This run uses the ASAP7 PDK with modified .lib files. The gates' delay, capacitance and power values were changed, so the results differ from those of the original ASAP7. The other PDK files (.lef, .gds, wire RC) are unchanged.

`src/rtl/rv_mem_pkg.sv`:
```
// Shared definitions for the rv_mem request/response protocol.
package rv_mem_pkg;

  typedef enum logic {
    RV_MEM_READ  = 1'b0,
    RV_MEM_WRITE = 1'b1
  } rv_mem_op_e;

endpackage

```
`src/rtl/rv_mem_intf.sv`:
```
// Valid/ready memory channel: op, word address and data travel together.
interface rv_mem_intf
  import rv_mem_pkg::*;
#(
  parameter int DATA_WIDTH = 32,
  parameter int ADDR_WIDTH = 8
);
  logic                  valid;
  logic                  ready;
  rv_mem_op_e            op;
  logic [ADDR_WIDTH-1:0] addr;
  logic [DATA_WIDTH-1:0] data;

  modport in  (input  valid, op, addr, data, output ready);
  modport out (output valid, op, addr, data, input  ready);
endinterface

```
`src/rtl/rv_mem_resp_buffer.sv`:
```
// Two-entry circular response FIFO with a 0..2 occupancy count.
// Push is ignored when full and pop when empty; head data is registered storage only.
module rv_mem_resp_buffer #(
  parameter int WIDTH = 40
) (
  input  logic             clk,
  input  logic             rst,
  input  logic             push_i,
  input  logic [WIDTH-1:0] push_dat_i,
  input  logic             pop_i,
  output logic [WIDTH-1:0] head_dat_o,
  output logic             full_o,
  output logic             empty_o
);

  logic [WIDTH-1:0] mem_q [2];
  logic             rd_ptr_q, rd_ptr_d;
  logic             wr_ptr_q, wr_ptr_d;
  logic [1:0]       count_q, count_d;
  logic             do_push, do_pop;

  assign full_o     = (count_q == 2'd2);
  assign empty_o    = (count_q == 2'd0);
  assign do_push    = push_i && !full_o;
  assign do_pop     = pop_i && !empty_o;
  assign head_dat_o = mem_q[rd_ptr_q];

  always_comb begin
    rd_ptr_d = rd_ptr_q;
    wr_ptr_d = wr_ptr_q;
    count_d  = count_q;
    if (do_push) wr_ptr_d = ~wr_ptr_q;
    if (do_pop)  rd_ptr_d = ~rd_ptr_q;
    count_d = count_q + {1'b0, do_push} - {1'b0, do_pop};
  end

  always_ff @(posedge clk) begin
    if (rst) begin
      mem_q[0] <= '0;
      mem_q[1] <= '0;
      rd_ptr_q <= 1'b0;
      wr_ptr_q <= 1'b0;
      count_q  <= 2'd0;
    end else begin
      if (do_push) mem_q[wr_ptr_q] <= push_dat_i;
      rd_ptr_q <= rd_ptr_d;
      wr_ptr_q <= wr_ptr_d;
      count_q  <= count_d;
    end
  end

endmodule

```
`src/rtl/rv_mem_reg_bank.sv`:
```
// Software register bank on an rv_mem request channel; reads answer through a 2-entry buffer.
// Request ready depends only on buffer occupancy, never on the response consumer.
module rv_mem_reg_bank
  import rv_mem_pkg::*;
#(
  parameter int                   NUM_REGS    = 8,
  parameter int                   DATA_WIDTH  = 32,
  parameter int                   ADDR_WIDTH  = 8,
  parameter logic [NUM_REGS-1:0]   RO_MASK     = '0,
  parameter logic [DATA_WIDTH-1:0] RESET_VALUE = '0
) (
  input  logic                           clk,
  input  logic                           rst,
  rv_mem_intf.in                         mem_req,
  rv_mem_intf.out                        mem_resp,
  input  logic [NUM_REGS*DATA_WIDTH-1:0] hw_in,
  output logic [NUM_REGS*DATA_WIDTH-1:0] regs_out,
  output logic [NUM_REGS-1:0]            wr_pulse
);

  localparam int IDXW = (NUM_REGS > 1) ? $clog2(NUM_REGS) : 1;

  if (mem_req.DATA_WIDTH != DATA_WIDTH || mem_resp.DATA_WIDTH != DATA_WIDTH) begin : g_dw_chk
    $error("rv_mem_reg_bank: mem_req/mem_resp DATA_WIDTH mismatch");
  end
  if (mem_req.ADDR_WIDTH != ADDR_WIDTH || mem_resp.ADDR_WIDTH != ADDR_WIDTH) begin : g_aw_chk
    $error("rv_mem_reg_bank: mem_req/mem_resp ADDR_WIDTH mismatch");
  end
  if (ADDR_WIDTH < IDXW) begin : g_idx_chk
    $error("rv_mem_reg_bank: ADDR_WIDTH too small for NUM_REGS");
  end

  logic [DATA_WIDTH-1:0] regs_q [NUM_REGS];
  logic [DATA_WIDTH-1:0] regs_d [NUM_REGS];
  logic [NUM_REGS-1:0]   wr_pulse_q, wr_pulse_d;
  logic [IDXW-1:0]       idx;
  logic [DATA_WIDTH-1:0] rdata;
  logic                  accept, in_range, push;
  logic                  buf_full, buf_empty;

  assign idx      = mem_req.addr[IDXW-1:0];
  assign in_range = (32'(mem_req.addr) < 32'(NUM_REGS));
  assign accept   = mem_req.valid && mem_req.ready;
  assign push     = accept && (mem_req.op == RV_MEM_READ);

  // Read data is taken from state before the accepting edge; RO slots pass hw_in straight through.
  always_comb begin
    rdata = '0;
    if (in_range) begin
      if (RO_MASK[idx]) rdata = hw_in[32'(idx)*DATA_WIDTH +: DATA_WIDTH];
      else              rdata = regs_q[idx];
    end
  end

  always_comb begin
    regs_d     = regs_q;
    wr_pulse_d = '0;
    if (accept && mem_req.op == RV_MEM_WRITE && in_range) begin
      wr_pulse_d[idx] = 1'b1;
      if (!RO_MASK[idx]) regs_d[idx] = mem_req.data;
    end
  end

  always_ff @(posedge clk) begin
    if (rst) begin
      for (int i = 0; i < NUM_REGS; i++) regs_q[i] <= RESET_VALUE;
      wr_pulse_q <= '0;
    end else begin
      regs_q     <= regs_d;
      wr_pulse_q <= wr_pulse_d;
    end
  end

  for (genvar i = 0; i < NUM_REGS; i++) begin : g_out
    assign regs_out[i*DATA_WIDTH +: DATA_WIDTH] = RO_MASK[i] ? '0 : regs_q[i];
  end
  assign wr_pulse = wr_pulse_q;

  rv_mem_resp_buffer #(
    .WIDTH(ADDR_WIDTH + DATA_WIDTH)
  ) u_resp_buf (
    .clk       (clk),
    .rst       (rst),
    .push_i    (push),
    .push_dat_i({mem_req.addr, rdata}),
    .pop_i     (mem_resp.ready),
    .head_dat_o({mem_resp.addr, mem_resp.data}),
    .full_o    (buf_full),
    .empty_o   (buf_empty)
  );

  assign mem_req.ready  = !buf_full;
  assign mem_resp.valid = !buf_empty;
  assign mem_resp.op    = RV_MEM_READ;

endmodule
```
`src/flat_wrapper.sv`:
```
// flat-port wrapper written by rule: the top's interface ports become plain ports
module rv_mem_reg_bank_flat import rv_mem_pkg::*;
#(
  parameter int                   NUM_REGS    = 8,
  parameter int                   DATA_WIDTH  = 32,
  parameter int                   ADDR_WIDTH  = 8,
  parameter logic [NUM_REGS-1:0]   RO_MASK     = '0,
  parameter logic [DATA_WIDTH-1:0] RESET_VALUE = '0
)
  (clk, rst, hw_in, regs_out, wr_pulse, mem_req_valid, mem_req_op, mem_req_addr, mem_req_data, mem_req_ready, mem_resp_valid, mem_resp_op, mem_resp_addr, mem_resp_data, mem_resp_ready);
  rv_mem_intf #(.DATA_WIDTH(DATA_WIDTH), .ADDR_WIDTH(ADDR_WIDTH)) mem_req_i ();
  rv_mem_intf #(.DATA_WIDTH(DATA_WIDTH), .ADDR_WIDTH(ADDR_WIDTH)) mem_resp_i ();
  input  logic clk;
  input  logic rst;
  input  logic [NUM_REGS*DATA_WIDTH-1:0] hw_in;
  output logic [NUM_REGS*DATA_WIDTH-1:0] regs_out;
  output logic [NUM_REGS-1:0] wr_pulse;
  input wire logic [$bits(mem_req_i.valid)-1:0] mem_req_valid;
  input wire logic [$bits(mem_req_i.op)-1:0] mem_req_op;
  input wire logic [$bits(mem_req_i.addr)-1:0] mem_req_addr;
  input wire logic [$bits(mem_req_i.data)-1:0] mem_req_data;
  output wire logic [$bits(mem_req_i.ready)-1:0] mem_req_ready;
  output wire logic [$bits(mem_resp_i.valid)-1:0] mem_resp_valid;
  output wire logic [$bits(mem_resp_i.op)-1:0] mem_resp_op;
  output wire logic [$bits(mem_resp_i.addr)-1:0] mem_resp_addr;
  output wire logic [$bits(mem_resp_i.data)-1:0] mem_resp_data;
  input wire logic [$bits(mem_resp_i.ready)-1:0] mem_resp_ready;
  assign mem_req_i.valid = mem_req_valid;
  assign mem_req_i.op = mem_req_op;
  assign mem_req_i.addr = mem_req_addr;
  assign mem_req_i.data = mem_req_data;
  assign mem_req_ready = mem_req_i.ready;
  assign mem_resp_valid = mem_resp_i.valid;
  assign mem_resp_op = mem_resp_i.op;
  assign mem_resp_addr = mem_resp_i.addr;
  assign mem_resp_data = mem_resp_i.data;
  assign mem_resp_i.ready = mem_resp_ready;
  rv_mem_reg_bank #(.NUM_REGS(NUM_REGS), .DATA_WIDTH(DATA_WIDTH), .ADDR_WIDTH(ADDR_WIDTH), .RO_MASK(RO_MASK), .RESET_VALUE(RESET_VALUE)) u_core (.clk(clk), .rst(rst), .mem_req(mem_req_i), .mem_resp(mem_resp_i), .hw_in(hw_in), .regs_out(regs_out), .wr_pulse(wr_pulse));
endmodule
```
`config.mk`:
```
export PLATFORM = asap7
export DESIGN_NAME = rv_mem_reg_bank_flat
export DESIGN_NICKNAME = d
export VERILOG_FILES = /design/src/rtl/rv_mem_pkg.sv /design/src/rtl/rv_mem_intf.sv /design/src/rtl/rv_mem_resp_buffer.sv /design/src/rtl/rv_mem_reg_bank.sv /design/src/flat_wrapper.sv
export SDC_FILE = /design/constraint.sdc
export NUM_CORES = 1
export LEC_CHECK = 0
export ABC_AREA = 1
export BUFFER_PORTS_ARGS = -buffer_cell BUFx4_ASAP7_75t_R
export CAP_MARGIN = 20
export CORE_MARGIN = 0.75
export CORE_UTILIZATION = 55
export CORNER = TC
export CTS_BUF_LIST = BUFx4_ASAP7_75t_R BUFx8_ASAP7_75t_R
export DETAILED_ROUTE_END_ITERATION = 12
export HOLD_SLACK_MARGIN = 8.0
export PLACE_DENSITY = 0.93
export SYNTH_ARGS = -nofsm -noshare
export SYNTH_HDL_FRONTEND = slang
export SYNTH_SLANG_ARGS = --single-unit
export TC_NLDM_LIB_FILES = /design/modified/asap7sc7p5t_AO_RVT_TT_nldm_211120.lib /design/modified/asap7sc7p5t_INVBUF_RVT_TT_nldm_220122.lib /design/modified/asap7sc7p5t_OA_RVT_TT_nldm_211120.lib /design/modified/asap7sc7p5t_SIMPLE_RVT_TT_nldm_211120.lib /design/modified/asap7sc7p5t_SEQ_RVT_TT_nldm_220123.lib
```
`constraint.sdc`:
```
# times in ps, capacitances in fF
create_clock -name clk -period 335 [get_ports clk]
set_clock_uncertainty 15 [all_clocks]
set_input_delay 67 -clock clk [delete_from_list [all_inputs] [get_ports clk]]
set_output_delay 67 -clock clk [all_outputs]
set_load 5 [all_outputs]
```
`asap7_excerpts/config.mk`:
```
# Some lines of asap7/config.mk
# A value set with ?= is a default, which the design's own settings replace.
export DONT_USE_CELLS          = *x1p*_ASAP7* *xp*_ASAP7*
export DONT_USE_CELLS          += SDF* ICG*
export MIN_ROUTING_LAYER       ?= M2
export MIN_CLK_ROUTING_LAYER   ?= M4
export MAX_ROUTING_LAYER       ?= M7
```
`asap7_excerpts/tech.lef`:
```
# Some lines of asap7/lef/asap7_tech_1x_201209.lef
LAYER M1
  TYPE ROUTING ;
  DIRECTION VERTICAL ;
  PITCH 0.036 ;
  WIDTH 0.018 ;
END M1
LAYER M2
  TYPE ROUTING ;
  DIRECTION HORIZONTAL ;
  WIDTH 0.018 ;
  PITCH 0.045 0.036 ;
END M2
LAYER M3
  TYPE ROUTING ;
  DIRECTION VERTICAL ;
  PITCH 0.036 ;
  WIDTH 0.018 ;
END M3
LAYER M4
  TYPE ROUTING ;
  DIRECTION HORIZONTAL ;
  PITCH 0.048 ;
  WIDTH 0.024 ;
END M4
LAYER M5
  TYPE ROUTING ;
  DIRECTION VERTICAL ;
  PITCH 0.048 ;
  WIDTH 0.024 ;
END M5
LAYER M6
  TYPE ROUTING ;
  DIRECTION HORIZONTAL ;
  PITCH 0.064 ;
  WIDTH 0.032 ;
END M6
LAYER M7
  TYPE ROUTING ;
  DIRECTION VERTICAL ;
  PITCH 0.064 ;
  WIDTH 0.032 ;
  TYPE ROUTING ;
  DIRECTION VERTICAL ;
END M7
# Some lines of asap7/lef/asap7sc7p5t_28_R_1x_220121a.lef
SITE asap7sc7p5t
  CLASS CORE ;
  SIZE 0.054 BY 0.270 ;
END asap7sc7p5t
```
`asap7_excerpts/setRC.tcl`:
```
# Some lines of asap7/setRC.tcl
# Resistance in kohm and capacitance in fF, per um of wire. Final timing uses extracted values instead.
set_layer_rc -layer M2 -resistance 4.62311E-02 -capacitance 1.84542E-01
set_layer_rc -layer M3 -resistance 3.63251E-02 -capacitance 1.53955E-01
set_layer_rc -layer M4 -resistance 2.03083E-02 -capacitance 1.89434E-01
set_layer_rc -layer M5 -resistance 1.93005E-02 -capacitance 1.71593E-01
set_layer_rc -layer M6 -resistance 1.18619E-02 -capacitance 1.76146E-01
set_layer_rc -layer M7 -resistance 1.25311E-02 -capacitance 1.47030E-01
set_wire_rc -signal -resistance 3.23151E-02 -capacitance 1.73323E-01
set_wire_rc -clock -resistance 5.13971E-02 -capacitance 1.44549E-01
```
`asap7_excerpts/modified/cells.lib`:
```
/* modified .lib: these are not the original PDK's values */
/* Excerpt of the modified library that the flow read. Cells: for some kinds of gate, the type with
   the most instances after synthesis of run 1. Some cells of the worst setup path after layout of
   run 1 are included. Some of that path's arcs have their delay table, with only the index points
   near the path's slews and loads. Where several tables fit an arc's edges, the slowest sets its
   delay; tables that set no delay on this path are left out. Further tables are examples, with
   their first few index points only. All files have the units and conditions of the first. Other
   cells, attributes and tables are omitted. */
/* /design/modified/asap7sc7p5t_AO_RVT_TT_nldm_211120.lib (modified) */
library (asap7sc7p5t_AO_RVT_TT_nldm_211120) {
  delay_model : table_lookup;
  capacitive_load_unit (1,ff);
  leakage_power_unit : "1pW";
  time_unit : "1ps";
  voltage_unit : "1V";
  nom_voltage : 0.7;
  lu_table_template (delay_template_7x7_x1) {
    variable_1 : input_net_transition;
    variable_2 : total_output_net_capacitance;
  }
  cell (AO21x1_ASAP7_75t_R) {
    area : 0.08748;
    leakage_power () {
      value : 144.386;
    }
    pin (Y) {
      direction : output;
      function : "(A1 * A2) + (B)";
      timing () {
        related_pin : "A1";
        timing_sense : positive_unate;
        timing_type : combinational;
        cell_rise (delay_template_7x7_x1) {
          index_1 ("5, 10, 20");
          index_2 ("0.72, 1.44, 2.88");
          values ( \
            "19.6893, 23.5539, 30.5761", \
            "20.9976, 24.8603, 31.8761", \
            "23.4008, 27.2676, 34.2976" \
          );
        }
      }
    }
    pin (A1) {
      direction : input;
      capacitance : 0.745074;
    }
    pin (A2) {
      direction : input;
      capacitance : 0.763827;
    }
    pin (B) {
      direction : input;
      capacitance : 0.764788;
    }
  }
}
/* /design/modified/asap7sc7p5t_INVBUF_RVT_TT_nldm_220122.lib (modified) */
library (asap7sc7p5t_INVBUF_RVT_TT_nldm_211120) {
  lu_table_template (delay_template_7x7_x1) {
    variable_1 : input_net_transition;
    variable_2 : total_output_net_capacitance;
  }
  power_lut_template (power_template_7x7_x1) {
    variable_1 : input_transition_time;
    variable_2 : total_output_net_capacitance;
  }
  cell (BUFx12f_ASAP7_75t_R) {
    area : 0.26244;
    pin (Y) {
      direction : output;
      function : "A";
      timing () {
        related_pin : "A";
        timing_sense : positive_unate;
        timing_type : combinational;
        cell_fall (delay_template_7x7_x1) {
          index_1 ("20, 40, 80");
          index_2 ("11.52, 23.04, 46.08, 92.16");
          values ( \
            "26.8584, 31.2595, 39.0898, 53.9562", \
            "33.6279, 38.1507, 46.0588, 60.9916", \
            "43.0003, 47.7264, 55.8544, 70.8336" \
          );
        }
      }
    }
    pin (A) {
      direction : input;
      capacitance : 3.04574;
    }
  }
  cell (BUFx3_ASAP7_75t_R) {
    area : 0.08748;
    leakage_power () {
      value : 257.841;
    }
    pin (Y) {
      direction : output;
      function : "A";
    }
    pin (A) {
      direction : input;
      capacitance : 0.818467;
    }
  }
  cell (BUFx6f_ASAP7_75t_R) {
    area : 0.1458;
    pin (Y) {
      direction : output;
      function : "A";
      timing () {
        related_pin : "A";
        timing_sense : positive_unate;
        timing_type : combinational;
        cell_rise (delay_template_7x7_x1) {
          index_1 ("10, 20, 40");
          index_2 ("2.88, 5.76");
          values ( \
            "18.3903, 21.0968", \
            "22.0926, 24.7881", \
            "27.6755, 30.4536" \
          );
        }
      }
    }
    pin (A) {
      direction : input;
      capacitance : 1.56373;
    }
  }
  cell (INVx1_ASAP7_75t_R) {
    area : 0.04374;
    leakage_power () {
      value : 42.9734;
    }
    pin (Y) {
      direction : output;
      function : "!A";
      timing () {
        related_pin : "A";
        timing_sense : negative_unate;
        timing_type : combinational;
        cell_rise (delay_template_7x7_x1) {
          index_1 ("5, 10, 20");
          index_2 ("0.72, 1.44, 2.88");
          values ( \
            "5.73293, 8.16824, 12.9277", \
            "7.22047, 9.6412, 14.3697", \
            "9.62236, 12.6729, 17.5666" \
          );
        }
      }
      internal_power () {
        related_pin : "A";
        rise_power (power_template_7x7_x1) {
          index_1 ("5, 10, 20");
          index_2 ("0.72, 1.44");
          values ( \
            "0.0814559, 0.0835872", \
            "0.0778788, 0.0798895", \
            "0.0766245, 0.0778955" \
          );
        }
      }
    }
    pin (A) {
      direction : input;
      capacitance : 0.582732;
    }
  }
}
/* /design/modified/asap7sc7p5t_OA_RVT_TT_nldm_211120.lib (modified) */
library (asap7sc7p5t_OA_RVT_TT_nldm_211120) {
  lu_table_template (delay_template_7x7_x1) {
    variable_1 : input_net_transition;
    variable_2 : total_output_net_capacitance;
  }
  cell (OA21x2_ASAP7_75t_R) {
    area : 0.10206;
    leakage_power () {
      value : 231.169;
    }
    pin (Y) {
      direction : output;
      function : "(A1 * B) + (A2 * B)";
      timing () {
        related_pin : "B";
        timing_sense : positive_unate;
        timing_type : combinational;
        when : "(A1 * !A2)";
        cell_rise (delay_template_7x7_x1) {
          index_1 ("10, 20");
          index_2 ("1.44, 2.88, 5.76");
          values ( \
            "32.3505, 37.5336, 46.5478", \
            "35.5777, 40.7525, 49.7503" \
          );
        }
      }
    }
    pin (A1) {
      direction : input;
      capacitance : 0.587965;
    }
    pin (A2) {
      direction : input;
      capacitance : 0.619984;
    }
    pin (B) {
      direction : input;
      capacitance : 0.607013;
    }
  }
}
/* /design/modified/asap7sc7p5t_SIMPLE_RVT_TT_nldm_211120.lib (modified) */
library (asap7sc7p5t_SIMPLE_RVT_TT_nldm_211120) {
  lu_table_template (delay_template_7x7_x1) {
    variable_1 : input_net_transition;
    variable_2 : total_output_net_capacitance;
  }
  power_lut_template (power_template_7x7_x1) {
    variable_1 : input_transition_time;
    variable_2 : total_output_net_capacitance;
  }
  cell (AND2x2_ASAP7_75t_R) {
    area : 0.08748;
    leakage_power () {
      value : 152.782;
    }
    pin (Y) {
      direction : output;
      function : "(A * B)";
      timing () {
        related_pin : "A";
        timing_sense : positive_unate;
        timing_type : combinational;
        cell_rise (delay_template_7x7_x1) {
          index_1 ("5, 10");
          index_2 ("1.44, 2.88");
          values ( \
            "19.033, 22.5426", \
            "20.2194, 23.7184" \
          );
        }
      }
    }
    pin (A) {
      direction : input;
      capacitance : 0.579991;
    }
    pin (B) {
      direction : input;
      capacitance : 0.631586;
    }
  }
  cell (NAND2x1_ASAP7_75t_R) {
    area : 0.08748;
    leakage_power () {
      value : 64.7772;
    }
    pin (Y) {
      direction : output;
      function : "(!A) + (!B)";
      timing () {
        related_pin : "B";
        timing_sense : negative_unate;
        timing_type : combinational;
        cell_rise (delay_template_7x7_x1) {
          index_1 ("10, 20");
          index_2 ("0.72, 1.44, 2.88");
          values ( \
            "8.43446, 10.9299, 15.8051", \
            "11.046, 13.9273, 18.8007" \
          );
        }
      }
      internal_power () {
        related_pin : "B";
        rise_power (power_template_7x7_x1) {
          index_1 ("5, 10");
          index_2 ("0.72, 1.44, 2.88");
          values ( \
            "0.199712, 0.207656, 0.214091", \
            "0.191855, 0.198079, 0.205279" \
          );
        }
      }
    }
    pin (A) {
      direction : input;
      capacitance : 1.27734;
    }
    pin (B) {
      direction : input;
      capacitance : 1.27753;
    }
  }
  cell (NOR2x1_ASAP7_75t_R) {
    area : 0.08748;
    leakage_power () {
      value : 104.22;
    }
    pin (Y) {
      direction : output;
      function : "(!A * !B)";
      timing () {
        related_pin : "A";
        timing_sense : negative_unate;
        timing_type : combinational;
        cell_rise (delay_template_7x7_x1) {
          index_1 ("5, 10, 20");
          index_2 ("0.72, 1.44");
          values ( \
            "13.8642, 18.0554", \
            "16.1104, 20.3346", \
            "19.6766, 24.377" \
          );
        }
      }
    }
    pin (A) {
      direction : input;
      capacitance : 0.951292;
    }
    pin (B) {
      direction : input;
      capacitance : 0.966321;
    }
  }
  cell (OR3x1_ASAP7_75t_R) {
    area : 0.08748;
    leakage_power () {
      value : 100.762;
    }
    pin (Y) {
      direction : output;
      function : "(A) + (B) + (C)";
      timing () {
        related_pin : "A";
        timing_sense : positive_unate;
        timing_type : combinational;
        cell_rise (delay_template_7x7_x1) {
          index_1 ("5, 10");
          index_2 ("0.72, 1.44");
          values ( \
            "14.236, 17.5105", \
            "16.029, 19.2973" \
          );
        }
      }
    }
    pin (A) {
      direction : input;
      capacitance : 0.627;
    }
    pin (B) {
      direction : input;
      capacitance : 0.586246;
    }
    pin (C) {
      direction : input;
      capacitance : 0.586549;
    }
  }
  cell (TIELOx1_ASAP7_75t_R) {
    area : 0.04374;
    leakage_power () {
      value : 2.20193;
    }
    pin (L) {
      direction : output;
      function : "0";
    }
  }
  cell (XOR2x2_ASAP7_75t_R) {
    area : 0.16038;
    leakage_power () {
      value : 272.796;
    }
    pin (Y) {
      direction : output;
      function : "(A * !B) + (!A * B)";
      timing () {
        related_pin : "A";
        timing_sense : positive_unate;
        timing_type : combinational;
        when : "!B";
        cell_rise (delay_template_7x7_x1) {
          index_1 ("5, 10, 20");
          index_2 ("1.44, 2.88, 5.76");
          values ( \
            "21.2775, 24.8861, 31.0706", \
            "22.3918, 25.9979, 32.1823", \
            "24.4578, 28.0471, 34.21" \
          );
        }
      }
    }
    pin (A) {
      direction : input;
      capacitance : 0.893212;
    }
    pin (B) {
      direction : input;
      capacitance : 0.94287;
    }
  }
}
/* /design/modified/asap7sc7p5t_SEQ_RVT_TT_nldm_220123.lib (modified) */
library (asap7sc7p5t_SEQ_RVT_TT_nldm_220123) {
  lu_table_template (delay_template_7x7) {
    variable_1 : input_net_transition;
    variable_2 : total_output_net_capacitance;
  }
  power_lut_template (passive_power_template_7x1) {
    variable_1 : input_transition_time;
  }
  cell (DFFHQNx1_ASAP7_75t_R) {
    area : 0.2916;
    leakage_power () {
      value : 268.792;
    }
    pin (QN) {
      direction : output;
      function : "IQN";
    }
    pin (CLK) {
      direction : input;
      capacitance : 0.545946;
      internal_power () {
        when : "(!D * !QN)";
        fall_power (passive_power_template_7x1) {
          index_1 ("5, 10");
          values ( \
            "0.648436, 0.644558" \
          );
        }
      }
    }
    pin (D) {
      direction : input;
      capacitance : 0.642645;
    }
    ff (IQN,IQNN) {
      clocked_on : "CLK";
      next_state : "!D";
    }
  }
  cell (DFFHQNx3_ASAP7_75t_R) {
    area : 0.32076;
    pin (QN) {
      direction : output;
      function : "IQN";
      timing () {
        related_pin : "CLK";
        timing_sense : non_unate;
        timing_type : rising_edge;
        cell_fall (delay_template_7x7) {
          index_1 ("10, 20, 40");
          index_2 ("2.88, 5.76");
          values ( \
            "83.1662, 92.2292", \
            "86.9939, 96.056", \
            "93.5394, 102.6" \
          );
        }
      }
    }
    pin (CLK) {
      direction : input;
      capacitance : 0.546551;
    }
    pin (D) {
      direction : input;
      capacitance : 0.642482;
    }
    ff (IQN,IQNN) {
      clocked_on : "CLK";
      next_state : "!D";
    }
  }
}
```
# results with the modified .lib
== The excerpt's cells in the synthesized netlist of run 1 ==
{| class="wikitable"
|+ Cells by type
! library cell !! number !! area (um^2)
|-
| NAND2x1 || 1,275 || 111.537
|-
| INVx1 || 612 || 26.769
|-
| DFFHQNx1 || 349 || 101.768
|-
| BUFx3 || 80 || 6.998
|-
| OR3x1 || 40 || 3.499
|-
| OA21x2 || 32 || 3.266
|-
| NOR2x1 || 19 || 1.662
|-
| AO21x1 || 12 || 1.050
|-
| BUFx12f || 4 || 1.050
|-
| XOR2x2 || 4 || 0.642
|-
| AND2x2 || 2 || 0.175
|-
| BUFx6f || 1 || 0.146
|-
| TIELOx1 || 1 || 0.044
|-
| types not in the excerpt (12) || 504 || 72.258
|-
| total || 2,935 || 330.864
|}

== Slew, load and delay along the final worst setup path of run 1 ==
With extracted wires. A load is pins plus wire; the timer also models wire resistance, so a delay can differ from the table's value at that load.

* Path kind: register to output
* Launch clock arrival: 102.7 ps

{| class="wikitable"
|+ Arc by arc
! library cell !! timing arc !! transitions !! input wire delay (ps) !! slew at the input (ps) !! fanout !! load (fF) !! arc delay (ps)
|-
| DFFHQNx3 || CLK to QN || rise to fall || 0.0 || 20.5 || 2 || 4.23 || 91.2
|-
| BUFx12f || A to Y || fall to fall || 0.5 || 41.5 || 8 || 23.38 || 36.8
|-
| BUFx12f || A to Y || fall to fall || 5.5 || 29.4 || 6 || 15.76 || 30.7
|-
| NAND2x1 || B to Y || fall to rise || 2.3 || 19.9 || 1 || 0.65 || 10.7
|-
| OA21x2 || B to Y || rise to rise || 0.0 || 15.5 || 1 || 3.30 || 40.2
|-
| BUFx6f || A to Y || rise to rise || 1.2 || 29.6 || 1 || 5.27 || 26.8
|}

* Data arrival time: 349.4 ps
* Data required time: 253.0 ps
* Slack: -96.4 ps

# results with the modified .lib
==> results of run 1 <==
## sequential cells by signal, summed over array words and instances, names as in the netlist, named ones only
register / flops
u_core.u_resp_buf.rd_ptr_q: 1
u_core.u_resp_buf.mem_q: 80
u_core.u_resp_buf.count_q: 2
u_core.regs_out: 256
u_core.wr_pulse: 8
u_core.u_resp_buf.wr_ptr_q: 1
## cell usage after synthesis
cell type  count
AND3x1         1
NAND3x1      321
INVx1        612
NAND2x2       61
NAND3x2        9
TIELOx1        1
XOR2x2         4
NOR2x1        19
NOR2x2         1
OAI21x1       16
OA21x2        32
BUFx12f        4
BUFx4          3
INVx2         11
AO21x1        12
OR3x1         40
BUFx4f         4
DFFHQNx1     349
BUFx10         1
BUFx3         80
AND2x2         2
NAND2x1     1275
BUFx6f         1
BUFx2         73
INVx3          3
## critical path: stages, from the launching register on
cell	delay, ps
DFFHQNx3	91
BUFx12f	37
BUFx12f	31
NAND2x1	11
OA21x2	40
BUFx6f	27
## routing by layer
layer / up-vias / global-route usage / part of all wire
M3: 2069 / 0.284 / 0.45
M4: 209 / 0.0547 / 0.18
M1: 9247 / - / -
M7: - / 0 / 0.00081
M6: 2 / 0.00140 / 0.00035
M2: 12977 / 0.361 / 0.34
M5: 6 / 0.0191 / 0.020
## power by group
group          switching (mW)  total, mW  internal [mW]  leakage, nW
sequential            0.00959       1.42           1.41         89.4
combinational           0.383      0.629          0.246          315
clock                   0.521       1.11          0.591         16.2
## worst max path at each step
stage	from	to	slack [ps]	cells past startpoint
floorplan	u_core.u_resp_buf.count_q[0]	u_core.u_resp_buf.mem_q[1][10]	6	9
global placement	mem_req_addr[4]	u_core.regs_out[237]	-27	10
detailed placement	mem_req_addr[4]	u_core.regs_out[236]	-27	10
CTS	register	mem_resp_data[2]	-95	4
global route	register	mem_resp_data[11]	-105	5
finish	register	mem_resp_data[11]	-96	5
## per-stage QoR
stage               instances  setup TNS [ps]  power, mW   util
floorplan                2935               0       1.84      -
global placement         3437           -2910       1.99  0.633
detailed placement       3437           -3138       2.00  0.633
CTS                      3514           -3542       3.07  0.652
global route             3536           -4009       3.21  0.661
finish                   3536           -3513       3.16  0.661
## kinds of logic after synthesis
family	after synthesis	synth area share
xor gates and xnor gates	4	0.00194
other	1	0.000132
and+or+nand+nor	1729	0.544
DFF	349	0.308
buffers and inverters	792	0.127
AOI/OAI and AO/OA	60	0.0187
## timing repair
action,CTS,global route
hold endpoints to repair,12,0
gates resized for setup,6,93
cloned,0,8
setup buffers,3,14
hold buffers,7,0
endpoints found under the setup margin,108,183
pin swaps,1,26
## layout make-up
cell class / instances / area, sq um / area share
tie: 1 / 0.0437 / 0.000111
multi-input combinational: 1793 / 188 / 0.477
tap: 180 / 5.25 / 0.0133
timing repair buffer: 520 / 61.1 / 0.155
sequential: 349 / 102 / 0.259
clock buffer: 51 / 8.92 / 0.0227
inverter: 626 / 27.8 / 0.0706
clock inverter: 16 / 1.25 / 0.00318
==> run_results.csv, run 1 <==
group,metric,value,unit
grt,grt_pass1_wl,12400,um
critical_path,r2r_cells,10,
timing,setup_viol_count_final,49,
finish,layout-area-overhead-vs-synth,19.0,%
logic_synthesis,yosysSeqAreaShare,0.308,
hold_path,min_to,"u_core.regs_out[68]",
route,drt_first_iter_violations,388,
finish,fillerInstances,2594,
power,leakage,420,nW
route,wl_m2,2960,um
route,post-route-drc-count,0,
place,post_place_instance_area,377,sq um
route,detailedRoute.firstPassIterationCount,6,
route,wirelength_routed,8600,um
route,route.m3.wl,3910,um
clocking,cts_buffer_depth,3,
critical_path,largest_fanout_on_the_critical_path,8,
critical_path,worst-r2r-setup-slack,-3,ps
floorplanning,floorplan.core_area,596,sq um
hold_path,hold_path.class,"primary input to register",
timing,report.final.slew_viol_count,0,
route,vias,24510,
clocking,cts_inserted_buffers,39,
grt,grt_max_degree,49,
timing,worst_hold_slack,16.1,ps
logic_synthesis,post_synth_inst_count,2935,
run_status,status,"complete, but fails checks",
timing,finalHoldViolCount,0,
finish,final_common_cell,"NAND2x1",
clocking,tritoncts,"built",
flow_run,timing.max_cap.violations,0,
floorplanning,die_x,26.0,um
critical_path,critical_setup_path_kind,"register to output port",
finish,nets,3631,
timing,slew-limit-headroom,0.474,
route,final_antenna_net_count,0,
logic_synthesis,synth.largest_area_cell,"NAND2x1",
logic_synthesis,avgSynthCellArea,0.113,sq um
logic_synthesis,synthDominantCellAreaShare,0.337,
finish,count_of_antenna_diodes_in_the_layout,0,
critical_path,worst-endpoint-required,253,ps
clocking,cts.reportedPaths.clkPinSlew,21,ps
logic_synthesis,syn_area,331,sq um
timing,setup_repair_after_global_routing_missed_its_margin,"yes",
logic_synthesis,ys_warn_count,1,
timing,final.period_utilization,1.29,
critical_path,worstPathArrival,349,ps
route,routed-wl-m4,1550,um
clocking,cts_sinks,349,
clocking,clkLatencyLatePin,106,ps
run_status,violations_in_the_final_reports,"negative setup slack",
route,wl_per_cell,2.43,um
critical_path,worst_r2r_startpoint,"u_core.u_resp_buf.count_q[1]",
floorplanning,die-height,26.0,um
critical_path,worst_r2r_endpoint,"u_core.u_resp_buf.mem_q[1][2]",
place,dp_hpwl,6320,um
clocking,clk_root_buffer_cell,"BUFx8",
floorplanning,dieArea,677,sq um
floorplanning,starting_density_of_the_core,0.555,
critical_path,setup.worst_path.start_class,"register",
clocking,cts_max_level,2,
place,detailedPlace.worstSlack,-27.4,ps
timing,period_needed,431,ps
power,max-vdd-ir-drop,0.00364,V
floorplanning,pin_count,608,
finish,ratio_of_cells_with_drive_above_1_in_the_final_layout,0.213,
hold_path,whs_path_depth,5,
logic_synthesis,yosysUniqueCellTypes,25,
grt,vias_in_the_first_global_route,22320,
logic_synthesis,yosys-top-cells-area,"NAND2x1 34%, DFFHQNx1 31%, NAND3x1 16%",
grt,grt_overflow,0,
timing,max_slew.worst_pin.slew,168,ps
grt,global_route.usage.total,0.147,
logic_synthesis,syn_nets,3236,
place,number_of_buffers_added_on_ports,350,
hold_path,worstHoldStart,"mem_req_data[4]",
logic_synthesis,synth-seq-cells,349,
finish,stdcell_area,394,sq um
power,power-per-cell-area,8020,nW/um^2
finish,layout_common_cells,"1,270 x NAND2x1, 617 x INVx1, 348 x DFFHQNx1",
floorplanning,num_rows,90,
critical_path,crit_path_end_kind,"output port",
timing,max_clock_freq,2320,MHz
route,vias_per_cell,6.93,
place,finalWeightedCongestion,0.602,
timing,setup_slack,-96.4,ps
Power figures use the tool's default switching activity.
==> inputs of run 2 (changes only) <==
--- a/config.mk
+++ b/config.mk
@@ -8,10 +8,12 @@
 export ABC_AREA = 1
 export BUFFER_PORTS_ARGS = -buffer_cell BUFx4_ASAP7_75t_R
 export CAP_MARGIN = 20
+export CORE_ASPECT_RATIO = 0.8
 export CORE_MARGIN = 0.75
 export CORE_UTILIZATION = 55
 export CORNER = TC
 export CTS_BUF_LIST = BUFx4_ASAP7_75t_R BUFx8_ASAP7_75t_R
+export CTS_CLUSTER_DIAMETER = 25
 export DETAILED_ROUTE_END_ITERATION = 12
 export HOLD_SLACK_MARGIN = 8.0
 export PLACE_DENSITY = 0.93
# results with the modified .lib
==> run_results.csv, run 2 (synthesized netlist as in run 1, its figures left out) <==
group,metric,value,unit
run_status,status,"complete, but fails checks",
run_status,violations_in_the_final_reports,"negative setup slack",
floorplanning,die_x,28.9,um
clocking,clk_root_buffer_cell,"BUFx8",
clocking,cts_sinks,349,
finish,final_common_cell,"NAND2x1",
power,power-per-cell-area,7810,nW/um^2
route,post-route-drc-count,0,
finish,nets,3645,
flow_run,timing.max_cap.violations,0,
power,seq_power_share,0.459,
finish,seqCellArea,102,sq um
route,vias_per_cell,6.94,
route,final_antenna_net_count,0,
route,wl_per_cell,2.39,um
timing,period_needed,433,ps
finish,stdcell_area,395,sq um
floorplanning,floorplan.core_area,599,sq um
critical_path,worstPathArrival,351,ps
timing,finalSetupTns,-3528,ps
critical_path,r2r_cells,11,
critical_path,setup.worst_path.start_class,"register",
clocking,cts_inserted_buffers,38,
timing,setup_repair_after_global_routing_missed_its_margin,"yes",
finish,layout-area-overhead-vs-synth,19.4,%
power,combPwrFrac,0.211,
timing,finalHoldViolCount,0,
route,wirelength_routed,8540,um
critical_path,largest_fanout_on_the_critical_path,9,
floorplanning,dieArea,678,sq um
power,pwr-share-clk,0.330,
timing,report.final.slew_viol_count,0,
critical_path,crit_path_end_kind,"output port",
finish,layout_common_cells,"1,268 x NAND2x1, 630 x INVx1, 348 x DFFHQNx1",
route,routed-wl-m4,1410,um
floorplanning,num_rows,81,
finish,multi_input_comb_area,187,sq um
finish,largest_register_ffs,256,
timing,slew-limit-headroom,0.526,
clocking,cts_max_level,2,
power,max-vdd-ir-drop,0.00753,V
critical_path,worst-r2r-setup-slack,4,ps
timing,max_slew.worst_pin.slew,152,ps
route,wl_m2,3010,um
place,dp_hpwl,6380,um
place,number_of_buffers_added_on_ports,350,
timing,final.period_utilization,1.29,
timing,setup_viol_count_final,40,
grt,grt_pass1_wl,12600,um
power,leakage,423,nW
floorplanning,starting_density_of_the_core,0.553,
place,post_place_instance_area,380,sq um
timing,max_clock_freq,2310,MHz
clocking,tritoncts,"built",
critical_path,critical_setup_path_kind,"register to output port",
route,vias,24809,
route,detailedRoute.firstPassIterationCount,6,
finish,finalNonFillerCells,3574,
clocking,clkLatencyLatePin,103,ps
hold_path,hold_path.class,"primary input to register",
grt,grt_max_degree,44,
grt,vias_in_the_first_global_route,22434,
place,placedCellCount,3482,
power,total_switching_power,899,uW
floorplanning,pin_count,608,
grt,global_route.usage.total,0.149,
power,netSwitchingFraction,0.291,
clocking,cts_buffer_depth,3,
route,drt_first_iter_violations,404,
power,intPower,2.19,mW
place,detailedPlace.worstSlack,-27.4,ps
timing,setup_slack,-98.1,ps
floorplanning,die-height,23.4,um
finish,count_of_antenna_diodes_in_the_layout,0,
critical_path,worst-endpoint-required,253,ps
clocking,cts.reportedPaths.clkPinSlew,18,ps
hold_path,whs_path_depth,4,
route,route.m3.wl,3910,um
grt,grt_overflow,0,
place,finalWeightedCongestion,0.575,
finish,ratio_of_cells_with_drive_above_1_in_the_final_layout,0.212,
finish,fillerInstances,2611,
[run 2: cell types whose count changed in the layout (fill, tap and decap cells not counted), sizes merged]
cell	delta
INV	+7
BUF	+8
[run 2: area by class of cell]
cell class / count / share of cell area
clock buffer: 44 / 0.0195
clock inverter: 23 / 0.00343
inverter: 626 / 0.0703
multi-input combinational: 1793 / 0.474
sequential: 349 / 0.258
tap: 203 / 0.0150
tie: 1 / 0.000111
timing repair buffer: 535 / 0.160
[run 2: final timing paths]
check                                                 endpoint                           start
worst max-delay path                          mem_resp_data[3]                        register
worst min-delay path                u_core.u_resp_buf.wr_ptr_q                   mem_req_valid
worst max register to register  u_core.u_resp_buf.mem_q[1][12]    u_core.u_resp_buf.count_q[1]
worst min register to register  u_core.u_resp_buf.mem_q[0][38]  u_core.u_resp_buf.mem_q[0][38]
[run 2: timing repair]
item / in CTS / in global routing
gates resized for setup: 74 / 21
setup buffers: 3 / 8
hold endpoints to repair: 14 / 0
pin swaps: 2 / 4
endpoints found under the setup margin: 42 / 190
hold buffers: 8 / 0
gates cloned: 5 / 1
[run 2: routing by layer]
metal  part of all wire  vias to the layer above  global-route usage
M1                    -                     9276                   -
M2                 0.35                    13204               0.365
M3                 0.46                     2075               0.288
M4                 0.17                      254              0.0510
M5                0.024                        0              0.0235
M6                    0                        0                   0
M7                    0                        -                   0
[run 2: critical path: stages, from the launching register on]
cell      delay, ps
DFFHQNx3         87
BUFx12f          34
BUFx10           39
NAND2x1          10
OA21x2           31
BUFx4            34
[run 2: through the flow]
stage	util	power (mW)	hold slack, ps
floorplan	-	1.84	47.4
global placement	0.635	2.01	48.7
detailed placement	0.635	2.02	49.2
CTS	0.657	3.06	13.3
global route	0.660	3.14	14.4
finish	0.660	3.09	18.2
[run 2: power by group through the flow]
stage               Combinational (mW)  Clock (mW)  Sequential (mW)
finish                           0.652        1.02             1.42
global route                     0.669        1.06             1.42
CTS                              0.634        1.01             1.42
detailed placement               0.540           0             1.47
global placement                 0.537           0             1.47
floorplan                        0.367           0             1.47
==> inputs of run 3 (changes only) <==
==> constraint.sdc (replaced) <==
# times in ps, capacitances in fF
create_clock -name clk -period 335 [get_ports clk]
set_clock_uncertainty 15 [all_clocks]
set_input_delay 67 -clock clk [delete_from_list [all_inputs] [get_ports clk]]
set_output_delay 67 -clock clk [all_outputs]
set_load 10 [all_outputs]
# results with the modified .lib
==> run_results.csv, run 3 (synthesized netlist as in run 1, its figures left out) <==
group,metric,value,unit
floorplanning,pin_count,608,
finish,largest_register_ffs,256,
clocking,cts_buffer_depth,3,
timing,report.final.slew_viol_count,0,
critical_path,largest_fanout_on_the_critical_path,6,
critical_path,worst-r2r-setup-slack,3,ps
finish,layout.core_utilization,0.662,
finish,count_of_antenna_diodes_in_the_layout,0,
flow_run,timing.max_cap.violations,0,
power,total_switching_power,985,uW
clocking,clkLatencyLatePin,105,ps
clocking,cts_max_level,2,
critical_path,worstPathArrival,354,ps
place,dp_hpwl,6420,um
timing,worst_hold_slack,18.4,ps
critical_path,path_depth,5,
clocking,cts_sinks,349,
place,number_of_buffers_added_on_ports,350,
route,wirelength_routed,8550,um
floorplanning,num_rows,81,
route,vias_per_cell,6.89,
place,placedCellCount,3489,
grt,vias_in_the_first_global_route,22600,
route,drt_first_iter_violations,464,
critical_path,path_cells,"BUFx6f, BUFx12f, NAND2x1, OA21x2, BUFx6f",
finish,stdcell_area,397,sq um
power,pwr-share-clk,0.326,
finish,finalNonFillerCells,3583,
clocking,clk_root_buffer_cell,"BUFx8",
clocking,cts.reportedPaths.clkPinSlew,24,ps
critical_path,setup.worst_path.start_class,"register",
finish,fillerInstances,2638,
timing,max_slew.worst_pin.slew,194,ps
place,detailedPlace.worstSlack,-33.9,ps
run_status,violations_in_the_final_reports,"negative setup slack",
power,combPwrFrac,0.228,
power,max-vdd-ir-drop,0.00836,V
power,netSwitchingFraction,0.310,
timing,setup_slack,-101,ps
floorplanning,dieArea,678,sq um
timing,setup_viol_count_final,41,
critical_path,critical_path.max_stage_delay,94,ps
timing,finalHoldViolCount,0,
route,detailedRoute.firstPassIterationCount,4,
timing,final.period_utilization,1.30,
route,post-route-drc-count,0,
critical_path,worst_r2r_endpoint,"u_core.regs_out[6]",
finish,layout-area-overhead-vs-synth,19.8,%
hold_path,whs_path_depth,5,
critical_path,path_buf_inv,3,
grt,grt_max_degree,45,
run_status,status,"complete, but fails checks",
place,finalWeightedCongestion,0.591,
route,vias,24678,
timing,slew-limit-headroom,0.395,
route,wl_per_cell,2.39,um
grt,grt_pass1_wl,12600,um
power,leakage,425,nW
grt,global_route.usage.total,0.148,
finish,final_common_cell,"NAND2x1",
critical_path,cp_common_cell,"BUFx6f",
hold_path,hold_path.class,"primary input to register",
route,final_antenna_net_count,0,
floorplanning,starting_density_of_the_core,0.553,
critical_path,crit_path_end_kind,"output port",
critical_path,critical_setup_path_kind,"register to output port",
power,intPower,2.19,mW
grt,grt_overflow,0,
critical_path,worst_setup_path_endpoint,"mem_resp_data[9]",
power,power-per-cell-area,8020,nW/um^2
timing,finalSetupTns,-3616,ps
critical_path,worst-endpoint-required,253,ps
timing,period_needed,436,ps
finish,layout_common_cells,"1,266 x NAND2x1, 625 x INVx1, 348 x DFFHQNx1",
critical_path,worst_r2r_startpoint,"u_core.u_resp_buf.count_q[0]",
finish,nets,3653,
clocking,tritoncts,"built",
place,post_place_instance_area,381,sq um
timing,setup_repair_after_global_routing_missed_its_margin,"yes",
critical_path,r2r_cells,9,
floorplanning,floorplan.core_area,599,sq um
floorplanning,die_x,28.9,um
critical_path,cp_slowest_cell,"DFFHQNx3",
timing,max_clock_freq,2290,MHz
power,seq_power_share,0.446,
floorplanning,die-height,23.4,um
power,power.total,3.18,mW
critical_path,path_delay_family,"buffers and inverters",
clocking,cts_inserted_buffers,38,
finish,ratio_of_cells_with_drive_above_1_in_the_final_layout,0.219,
## run 3: cell types whose count changed in the layout (fill, tap and decap cells not counted), sizes merged
cell and change:
CKINVDC -1, INV +1, BUF +9
## run 3: layer usage
metal	global-route usage	up-vias	routed length (um)
M2	0.369	13029	2960
M5	0.0254	4	210
M6	0	2	3
M3	0.284	2093	3900
M1	-	9294	-
M7	0.00156	-	10
M4	0.0457	256	1470
## run 3: worst register-to-register path, stage delays in order (launching register included)
cell and delay (ps):
DFFHQNx1 79, NAND2x2 26, NAND3x2 23, INVx5 22, NAND3x2 38, INVx2 25, BUFx6f 37, NAND2x1 29
NAND3x1 11, INVx1 12
## run 3: final cells by class
class / instances / area, sq um / share of cell area
repair buffers: 543 / 63.7 / 0.161
clock buffers: 45 / 7.87 / 0.0199
flip-flops and latches: 349 / 102 / 0.257
tie cells: 1 / 0.0437 / 0.000110
well taps: 203 / 5.92 / 0.0149
multi-input cells: 1793 / 188 / 0.474
inverters: 626 / 27.8 / 0.0700
clock inverters: 23 / 1.25 / 0.00316
## run 3: power groups by stage
stage          Combinational (mW)  Clock, mW  Sequential (mW)
6_report                    0.727       1.04             1.42
5_1_grt                     0.744       1.07             1.42
4_1_cts                     0.701       1.03             1.42
3_5_place_dp                0.613          0             1.47
3_3_place_gp                0.609          0             1.47
2_1_floorplan               0.441          0             1.47
## run 3: how the worst min path moves through the flow
stage | startpoint | end | slack [ps]
floorplan | u_core.u_resp_buf.mem_q[0][35] | u_core.u_resp_buf.mem_q[0][35] | 47
global placement | u_core.u_resp_buf.mem_q[0][38] | u_core.u_resp_buf.mem_q[0][38] | 49
detailed placement | u_core.u_resp_buf.mem_q[0][36] | u_core.u_resp_buf.mem_q[0][36] | 49
CTS | rst | u_core.u_resp_buf.mem_q[0][19] | 12
global route | rst | u_core.u_resp_buf.mem_q[0][18] | 15
finish | mem_req_data[28] | u_core.regs_out[60] | 18
## run 3: what timing repair did
| item | 4_1_cts | 5_1_grt |
|---|---|---|
| pin swaps | 5 | 5 |
| endpoints found under the hold margin | 14 | 0 |
| endpoints found under the setup margin | 79 | 154 |
| gates resized for setup | 117 | 20 |
| setup buffers | 7 | 5 |
| gates cloned | 4 | 4 |
| hold buffers | 7 | 0 |
